$ cat config.mk
export PLATFORM = asap7
export DESIGN_NAME = bcd_time_core_flat
export DESIGN_NICKNAME = d
export VERILOG_FILES = /design/src/rtl/bcd_time_if.sv /design/src/rtl/bcd_time_core.sv /design/src/flat_wrapper.sv
export SDC_FILE = /design/constraint.sdc
export NUM_CORES = 1
export LEC_CHECK = 0
export BUFFER_PORTS_ARGS = -buffer_cell BUFx2_ASAP7_75t_R
export CORE_ASPECT_RATIO = 1.75
export CORE_MARGIN = 3
export CORE_UTILIZATION = 45
export CORNER = WC
export DETAILED_ROUTE_END_ITERATION = 8
export GPL_ROUTABILITY_DRIVEN = 0
export PLACE_DENSITY = 0.81
export SETUP_SLACK_MARGIN = 30.0
export SYNTH_ARGS = -nofsm -noshare
export SYNTH_HDL_FRONTEND = slang
export SYNTH_SLANG_ARGS = --single-unit
$ cat constraint.sdc
# times in ps, capacitances in fF
create_clock -name hwclk -period 2090 [get_ports hwclk]
set_input_delay 522.5 -clock hwclk [delete_from_list [all_inputs] [get_ports hwclk]]
set_output_delay 522.5 -clock hwclk [all_outputs]
set_load 5 [all_outputs]
$ cat src/rtl/bcd_time_if.sv
// Control and display bundle between the BCD time core and its host.
// The master drives the set/mode inputs; the slave returns time and frame.
interface bcd_time_if #(
    parameter int NUM_DIGITS = 4
);
    localparam int NLED = 4 * NUM_DIGITS;

    logic                fast;
    logic                mode_12h;
    logic                inc_min;
    logic                inc_hour;
    logic                tick;
    logic [23:0]         time_bcd;
    logic                pm;
    logic [24*NLED-1:0]  led_rgb_data;
    logic                frame_update;

    modport master (
        output fast, mode_12h, inc_min, inc_hour,
        input  tick, time_bcd, pm, led_rgb_data, frame_update
    );

    modport slave (
        input  fast, mode_12h, inc_min, inc_hour,
        output tick, time_bcd, pm, led_rgb_data, frame_update
    );
endinterface

$ cat src/rtl/bcd_time_core.sv
// Synchronous BCD time-of-day engine with 12/24h display and LED frame.
// One tick enable drives the carry chain; the frame lags time by one cycle.
module bcd_time_core #(
    parameter int          CLK_HZ     = 12000000,
    parameter int          FAST_DIV   = 2000,
    parameter int          NUM_DIGITS = 4,
    parameter logic [23:0] ON_RGB     = 24'h10_10_10,
    parameter logic [23:0] FAST_RGB   = 24'h00_10_00
) (
    input  logic       hwclk,
    input  logic       reset,
    bcd_time_if.slave  bus
);
    localparam int NLED   = 4 * NUM_DIGITS;
    localparam int PW     = (CLK_HZ > 1) ? $clog2(CLK_HZ) : 1;
    localparam int FAST_P = (CLK_HZ / FAST_DIV < 1) ? 1 : CLK_HZ / FAST_DIV;
    localparam logic [PW-1:0] LIM_NORM = PW'(CLK_HZ - 1);
    localparam logic [PW-1:0] LIM_FAST = PW'(FAST_P - 1);

    logic [PW-1:0] cnt_q, cnt_d, lim;
    logic          tick_c;

    logic [3:0] h1_q, h0_q, m1_q, m0_q, s1_q, s0_q;
    logic [3:0] h1_d, h0_d, m1_d, m0_d, s1_d, s0_d;
    logic       pm_q, pm_d;

    logic [4:0] hbin;
    logic [3:0] h12, dh1, dh0;
    logic [NLED-1:0]    disp;
    logic [23:0]        colour;
    logic [24*NLED-1:0] frame_d, led_q;
    logic               fu_q;

    function automatic logic [7:0] inc60(input logic [3:0] d1,
                                         input logic [3:0] d0);
        if (d0 != 4'd9) return {d1, d0 + 4'd1};
        if (d1 != 4'd5) return {d1 + 4'd1, 4'd0};
        return 8'h00;
    endfunction

    function automatic logic [7:0] inc24(input logic [3:0] d1,
                                         input logic [3:0] d0);
        if (d1 == 4'd2 && d0 == 4'd3) return 8'h00;
        if (d0 == 4'd9) return {d1 + 4'd1, 4'd0};
        return {d1, d0 + 4'd1};
    endfunction

    // >= rather than == so a shorter period wraps at once
    assign lim    = bus.fast ? LIM_FAST : LIM_NORM;
    assign tick_c = (cnt_q >= lim);

    always_comb begin
        cnt_d = cnt_q + 1'b1;
        if (bus.inc_min || tick_c) cnt_d = '0;
    end

    always_comb begin
        h1_d = h1_q;
        h0_d = h0_q;
        m1_d = m1_q;
        m0_d = m0_q;
        s1_d = s1_q;
        s0_d = s0_q;
        if (bus.inc_min || bus.inc_hour) begin
            if (bus.inc_min) begin
                {m1_d, m0_d} = inc60(m1_q, m0_q);
                s1_d = 4'd0;
                s0_d = 4'd0;
            end
            if (bus.inc_hour) {h1_d, h0_d} = inc24(h1_q, h0_q);
        end else if (tick_c) begin
            {s1_d, s0_d} = inc60(s1_q, s0_q);
            if (s1_q == 4'd5 && s0_q == 4'd9) begin
                {m1_d, m0_d} = inc60(m1_q, m0_q);
                if (m1_q == 4'd5 && m0_q == 4'd9)
                    {h1_d, h0_d} = inc24(h1_q, h0_q);
            end
        end
        pm_d = (h1_d == 4'd2) || (h1_d == 4'd1 && h0_d >= 4'd2);
    end

    always_ff @(posedge hwclk or posedge reset) begin
        if (reset) begin
            cnt_q <= '0;
            h1_q  <= '0;
            h0_q  <= '0;
            m1_q  <= '0;
            m0_q  <= '0;
            s1_q  <= '0;
            s0_q  <= '0;
            pm_q  <= 1'b0;
        end else begin
            cnt_q <= cnt_d;
            h1_q  <= h1_d;
            h0_q  <= h0_d;
            m1_q  <= m1_d;
            m0_q  <= m0_d;
            s1_q  <= s1_d;
            s0_q  <= s0_d;
            pm_q  <= pm_d;
        end
    end

    // h12 is only meaningful for hours 13..23; mod-16 math is exact there
    always_comb begin
        hbin = {1'b0, h1_q} * 5'd10 + {1'b0, h0_q};
        h12  = hbin[3:0] - 4'd12;
        dh1  = h1_q;
        dh0  = h0_q;
        if (bus.mode_12h) begin
            if (hbin == 5'd0) begin
                dh1 = 4'd1;
                dh0 = 4'd2;
            end else if (hbin > 5'd12) begin
                if (h12 >= 4'd10) begin
                    dh1 = 4'd1;
                    dh0 = h12 - 4'd10;
                end else begin
                    dh1 = 4'd0;
                    dh0 = h12;
                end
            end
        end
    end

    generate
        if (NUM_DIGITS == 6) begin : g_six
            assign disp = {dh1, dh0, m1_q, m0_q, s1_q, s0_q};
        end else begin : g_four
            logic unused_hr;
            assign unused_hr = ^{dh1, dh0};
            assign disp = {m1_q, m0_q, s1_q, s0_q};
        end
    endgenerate

    always_comb begin
        colour  = bus.fast ? FAST_RGB : ON_RGB;
        frame_d = '0;
        for (int i = 0; i < NLED; i++)
            if (disp[i]) frame_d[24*i +: 24] = colour;
    end

    always_ff @(posedge hwclk or posedge reset) begin
        if (reset) begin
            led_q <= '0;
            fu_q  <= 1'b0;
        end else begin
            led_q <= frame_d;
            fu_q  <= (frame_d != led_q);
        end
    end

    assign bus.tick         = tick_c & ~reset;
    assign bus.time_bcd     = {h1_q, h0_q, m1_q, m0_q, s1_q, s0_q};
    assign bus.pm           = pm_q;
    assign bus.led_rgb_data = led_q;
    assign bus.frame_update = fu_q;
endmodule

$ cat src/flat_wrapper.sv
// flat-port wrapper written by rule: the top's interface ports become plain ports
module bcd_time_core_flat 
#(
    parameter int          CLK_HZ     = 12000000,
    parameter int          FAST_DIV   = 2000,
    parameter int          NUM_DIGITS = 4,
    parameter logic [23:0] ON_RGB     = 24'h10_10_10,
    parameter logic [23:0] FAST_RGB   = 24'h00_10_00
)
  (hwclk, reset, bus_fast, bus_mode_12h, bus_inc_min, bus_inc_hour, bus_tick, bus_time_bcd, bus_pm, bus_led_rgb_data, bus_frame_update);
  bcd_time_if #(.NUM_DIGITS(NUM_DIGITS)) bus_i ();
  input  logic hwclk;
  input  logic reset;
  input wire logic [$bits(bus_i.fast)-1:0] bus_fast;
  input wire logic [$bits(bus_i.mode_12h)-1:0] bus_mode_12h;
  input wire logic [$bits(bus_i.inc_min)-1:0] bus_inc_min;
  input wire logic [$bits(bus_i.inc_hour)-1:0] bus_inc_hour;
  output wire logic [$bits(bus_i.tick)-1:0] bus_tick;
  output wire logic [$bits(bus_i.time_bcd)-1:0] bus_time_bcd;
  output wire logic [$bits(bus_i.pm)-1:0] bus_pm;
  output wire logic [$bits(bus_i.led_rgb_data)-1:0] bus_led_rgb_data;
  output wire logic [$bits(bus_i.frame_update)-1:0] bus_frame_update;
  assign bus_i.fast = bus_fast;
  assign bus_i.mode_12h = bus_mode_12h;
  assign bus_i.inc_min = bus_inc_min;
  assign bus_i.inc_hour = bus_inc_hour;
  assign bus_tick = bus_i.tick;
  assign bus_time_bcd = bus_i.time_bcd;
  assign bus_pm = bus_i.pm;
  assign bus_led_rgb_data = bus_i.led_rgb_data;
  assign bus_frame_update = bus_i.frame_update;
  bcd_time_core #(.CLK_HZ(CLK_HZ), .FAST_DIV(FAST_DIV), .NUM_DIGITS(NUM_DIGITS), .ON_RGB(ON_RGB), .FAST_RGB(FAST_RGB)) u_core (.hwclk(hwclk), .reset(reset), .bus(bus_i));
endmodule
==> impl_metrics.yaml, run 1 <==
status:
  outcome: "finished clean"
sta:
  fin_crit_sh: 0.727
  rsz0062_at_grt: "false"
  relSlewSlack: 0.201
  hold_viol: 0
  fmax_ghz: 0.658
  finalSetupViolCount: 0
  fin_skew_ps: 6.74
  layout_min_cycle_time_ps: 1520
  finalHoldWorstSlack_ps: 94.3
  tns_ps: 0
  worst_slew_pin_slew_ps: 256
  slew_viol_final: 0
global_route:
  grt-ovfl-total: 0
  grt_first_pass_wirelength_um: 3690
  grt_pass1_vias: 5227
  grt_max_degree: 44
  track_usage: 0.0740
min_path:
  min_path_type: "flip-flop to flip-flop"
  min_path_cells: 1
  worstHoldStart: "u_core.h0_q[3]"
  worstHoldEndpoint: "u_core.h0_q[3]"
clock_tree:
  cts_sinks: 82
  cts_hold_buf: 0
  postCtsSetupRepairBufs: 0
  htree_levels: 3
  cts_resized: 0
  clk_latency_ps: 94
  clk_pin_slew_worst_paths_ps: 38
  cts_buffer_depth: 2
  root_buffer: "BUFx4"
  cts_tree: "built"
  cts-buffers-inserted: 9
placement:
  io_buffers: 79
  dp.cells: 1044
  dp_hpwl_um: 2420
layout:
  final_nets: 925
  antenna_cells: 0
  syn_to_final_growth_pct: 2.38
  n_fill_cell: 1012
  stdcell_count: 1060
  drive_gt1_frac: 0.187
detailed_routing:
  routed-wl-m4_um: 737
  wl_m2_um: 705
  maxUsedRoutingLayer: "M5"
  first_iter_violations: 76
  ant_nets: 0
  route.detailed.drc: 0
  dr.pass1.iters: 4
  num_vias: 5497
  drt_wl_total_um: 2670
  wl_per_cell_um: 2.52
  route.m3.wl_um: 1060
  via_per_inst: 5.19
logic_synthesis:
  yosys_warnings: 1
  ys_ff_latch: 82
  seq_area_frac_synth: 0.347
  yosysTopAreaCellShare: 0.347
  synth_common_cells: "BUFx2, DFFASRHQNx1, INVx1"
  synth_area_leaders: "DFFASRHQNx1, BUFx2, XNOR2x2, INVx1, AND3x1"
  async_reset_ff_frac: 1.00
  yosys_most_used_dff: "DFFASRHQNx1"
  avgSynthCellArea_um2: 0.113
  postSynthCellCount: 795
  netlist_area_um2: 89.5
  yosys.area.top_type: "DFFASRHQNx1"
  ys_types: 32
  synth_most_common_cell: "BUFx2"
die:
  core_area_um2: 195
  dieHeight_um: 24.7
  rows: 68
  initial_utilization: 0.458
  io_pins: 417
  die_w_um: 16.7
  die_area_um2: 411
critical_path:
  timing.rr.start: "u_core.cnt_q[4]"
  regToRegEndpoint: "u_core.cnt_q[23]"
  crit_fanout: 24
  crit_path_start_kind: "input pin"
  rrSetupSlack_ps: 1352
  critPathLaunch: "bus_fast"
  cp_data_arrival_time_ps: 997
  criticalPathCategory: "input pin to output pin"
  crit_required_ps: 1568
  end_kind: "output pin"
  r2r_cells: 9
power_and_ir_drop:
  p_leak_nw: 763
  powerDensity_mw_per_mm2: 1480
  ir_drop_mv: 0.554
job:
  drv_cap: 0
==> per-layer routing <==
| metal | vias up | track usage |
|---|---|---|
| M1 | 1967 | - |
| M2 | 2832 | 0.111 |
| M3 | 565 | 0.130 |
| M4 | 133 | 0.104 |
| M5 | 0 | 0.0259 |
| M6 | 0 | 0 |
| M7 | - | 0 |
==> power breakdown <==
part	switching, mW	total, mW	internal, mW
Clock	0.0128	0.0244	0.0116
Sequential	0.00728	0.0416	0.0342
Combinational	0.0476	0.0700	0.0218
Total	0.0677	0.136	0.0675
==> worst max path at each step <==
stage,to,slack [ps],depth (start not counted)
final,bus_tick,570,8
after global routing,bus_tick,555,8
after CTS,bus_tick,565,8
after detailed placement,bus_tick,566,8
after global placement,bus_tick,571,8
after floorplan,bus_tick,719,7
==> cells by family after synthesis <==
| kind of cell | after synthesis | synth area share |
|---|---|---|
| and+or+nand+nor | 159 | 0.163 |
| AOI/OAI and AO/OA | 57 | 0.0716 |
| buffers and inverters | 457 | 0.349 |
| xor gates and xnor gates | 38 | 0.0681 |
| other | 2 | 0.000977 |
| DFF | 82 | 0.347 |
==> sequential cells by signal, summed over array words and instances (netlist names) <==
signal,count
u_core.s1_q,4
u_core.bus.frame_update,1
u_core.s0_q,4
u_core.cnt_q,24
u_core.m1_q,4
u_core.bus.led_rgb_data,32
u_core.m0_q,4
u_core.h0_q,4
u_core.h1_q,4
u_core.bus.pm,1
==> critical path: stages <==
cell,delay [ps]
BUFx2,92
INVx1,65
OA211x2,77
OR3x1,44
OA211x2,65
OA21x2,61
NOR2x1,22
BUFx2,46
==> per-stage QoR <==
stage,util,cell area [um2],power (mW),setup slack (ps)
final,0.469,91.7,0.136,570
after floorplan,-,108,0.110,719
after CTS,0.469,91.7,0.135,565
after global routing,0.469,91.7,0.141,555
after detailed placement,0.459,89.6,0.112,566
after global placement,0.459,89.6,0.111,571
==> layout by cell type, fill, tap and decap left out, drive strengths merged <==
cell | synthesis | layout
DFFASRHQN | 82 | 82
OR5 | 4 | 4
NOR2 | 29 | 29
AND2 | 9 | 9
INV | 74 | 77
AND3 | 30 | 30
OR2 | 14 | 14
OR3 | 24 | 24
OA211 | 4 | 4
OA31 | 1 | 1
AND4 | 4 | 4
NAND2 | 19 | 19
TIEHI | 1 | 82
TIELO | 1 | 336
OA21 | 6 | 6
NOR3 | 2 | 2
AOI21 | 3 | 3
AO221 | 4 | 4
OAI22 | 1 | 1
AO22 | 3 | 3
OR4 | 22 | 22
OA22 | 2 | 2
AND5 | 2 | 2
AO21 | 17 | 17
BUF | 383 | 92
AO32 | 3 | 3
OAI21 | 13 | 13
CKINVDC | 0 | 1
XOR2 | 14 | 14
XNOR2 | 24 | 24
==> area by class of cell <==
| class | count | area [um2] | share of cell area |
|---|---|---|---|
| Timing Repair Buffer | 80 | 5.83 | 0.0636 |
| Tie cell | 418 | 18.3 | 0.199 |
| Tap cell | 136 | 3.97 | 0.0433 |
| Multi-Input combinational cell | 254 | 27.1 | 0.296 |
| Clock buffer | 12 | 1.53 | 0.0167 |
| Clock inverter | 4 | 0.554 | 0.00604 |
| Inverter | 74 | 3.30 | 0.0359 |
| Sequential cell | 82 | 31.1 | 0.339 |
(Power assumes the default switching activity.)
==> inputs of run 2 (changes only) <==
==> constraint.sdc (replaced) <==
# times in ps, capacitances in fF
create_clock -name hwclk -period 1505 [get_ports hwclk]
set_input_delay 376.25 -clock hwclk [delete_from_list [all_inputs] [get_ports hwclk]]
set_output_delay 376.25 -clock hwclk [all_outputs]
set_load 5 [all_outputs]
==> run 2 against run 1 <==
Compared with the run above: sequential share of layout area about the same; flip-flop and latch count unchanged; worst hold slack improved by 5.5 ps; cell area about the same; clock power increased by 36%; sequential power increased by 39%; clock-buffer cell count unchanged; total power increased by 38%; combinational power increased by 38%; critical path type unchanged; die area unchanged; setup slack got worse by 290 ps.
==> impl_metrics.yaml, run 2 (synthesis gave the netlist of run 1 again) <==
status:
  outcome: "finished clean"
sta:
  rsz0062_at_grt: "false"
  worst_slew_pin_slew_ps: 254
  worst_slack_ps: 282
  slew_viol_final: 0
  finalSetupViolCount: 0
  fin_crit_sh: 0.813
  tns_ps: 0
  hold_viol: 0
  layout_min_cycle_time_ps: 1223
  fin_skew_ps: 6.63
  relSlewSlack: 0.206
  fmax_ghz: 0.818
critical_path:
  end_kind: "output pin"
  timing.rr.start: "u_core.cnt_q[0]"
  crit_fanout: 24
  critPathLaunch: "bus_fast"
  cp_data_arrival_time_ps: 847
  criticalPathCategory: "input pin to output pin"
  crit_path_start_kind: "input pin"
  crit_required_ps: 1129
clock_tree:
  cts_tree: "built"
  cts_sinks: 82
  htree_levels: 3
  clk_pin_slew_worst_paths_ps: 38
  cts_resized: 0
  postCtsSetupRepairBufs: 0
  clk_latency_ps: 94
  cts_hold_buf: 0
  root_buffer: "BUFx4"
  cts-buffers-inserted: 9
  cts_buffer_depth: 2
detailed_routing:
  ant_nets: 0
  dr.pass1.iters: 2
  first_iter_violations: 68
  via_per_inst: 5.11
  drt_wl_total_um: 2650
  num_vias: 5413
  route.detailed.drc: 0
  wl_per_cell_um: 2.50
job:
  drv_cap: 0
layout:
  n_fill_cell: 986
  final_cell_mix: "TIELOx1, DFFASRHQNx1, TIEHIx1, BUFx2, INVx1"
  stdcell_count: 1060
  final_nets: 925
  final_common_cell: "TIELOx1"
  antenna_cells: 0
  drive_gt1_frac: 0.187
  syn_to_final_growth_pct: 2.34
  largest_register_ffs: 32
global_route:
  grt_use_m2: 0.110
  grt_pass1_vias: 5293
  grt_max_degree: 44
  m3_usage: 0.129
  use_m4: 0.106
  track_usage: 0.0740
  grt-ovfl-total: 0
  grt_first_pass_wirelength_um: 3700
  grt.busiest_layer: "M3"
die:
  rows: 68
  initial_utilization: 0.458
  io_pins: 417
  core_area_um2: 195
  die_area_um2: 411
  die_w_um: 16.7
  dieHeight_um: 24.7
placement:
  dp_hpwl_um: 2410
  dp.cells: 1044
  dpl_worst_slack_ps: 276
  io_buffers: 79
power_and_ir_drop:
  ir_drop_mv: 0.937
  powerDensity_mw_per_mm2: 2050
  p_leak_nw: 762
  total_power_uw: 188
min_path:
  worstHoldStart: "u_core.h0_q[3]"
  min_path_type: "flip-flop to flip-flop"
[run 2: cell types whose count changed in the layout (fill, tap and decap cells not counted)]
cell | before | now
BUFx8 | 0 | 2
INVx3 | 3 | 2
BUFx10 | 3 | 1
INVx5 | 0 | 1
[run 2: through the flow]
step,hold slack [ps],utilization,area [um2]
4_1_cts,97.8,0.469,91.6
6_report,99.8,0.469,91.6
3_5_place_dp,98.4,0.459,89.6
5_1_grt,101,0.469,91.6
2_1_floorplan,89.6,-,108
3_3_place_gp,95.2,0.459,89.6
[run 2: worst max-delay path, cell delays in order]
cell and delay [ps]:
BUFx2 90, INVx1 64, OA211x2 76, OR3x1 44, OA211x2 65, OA21x2 61
NOR2x1 20, BUFx2 46
[run 2: final cells by class]
| type | count | area, um2 | area share |
|---|---|---|---|
| clock inverters | 4 | 0.583 | 0.00636 |
| well taps | 136 | 3.97 | 0.0433 |
| inverters | 74 | 3.30 | 0.0360 |
| repair buffers | 80 | 5.83 | 0.0636 |
| multi-input cells | 254 | 27.1 | 0.296 |
| flip-flops and latches | 82 | 31.1 | 0.339 |
| tie cells | 418 | 18.3 | 0.200 |
| clock buffers | 12 | 1.47 | 0.0161 |
[run 2: final timing paths]
path / endpoint / slack [ps] / cells after the start
max: bus_tick / 282 / 8
min in group asynchronous: u_core.cnt_q[12] / 328 / 2
max in group asynchronous: u_core.m1_q[2] / 958 / 3
min reg2reg: u_core.h0_q[3] / 100 / 1
min: u_core.h0_q[3] / 100 / 1
max reg2reg: u_core.cnt_q[23] / 773 / 9
[run 2: routing by layer]
layer	vias to the layer above	routed length [um]
M1	1967	-
M2	2783	685
M3	535	1040
M4	128	752
M5	0	170
M6	0	0
M7	-	0
[run 2: power by group]
part,total (mW),switching [mW],internal [mW]
clock network,0.0331,0.0178,0.0153
logic,0.0968,0.0660,0.0303
registers,0.0577,0.0101,0.0474
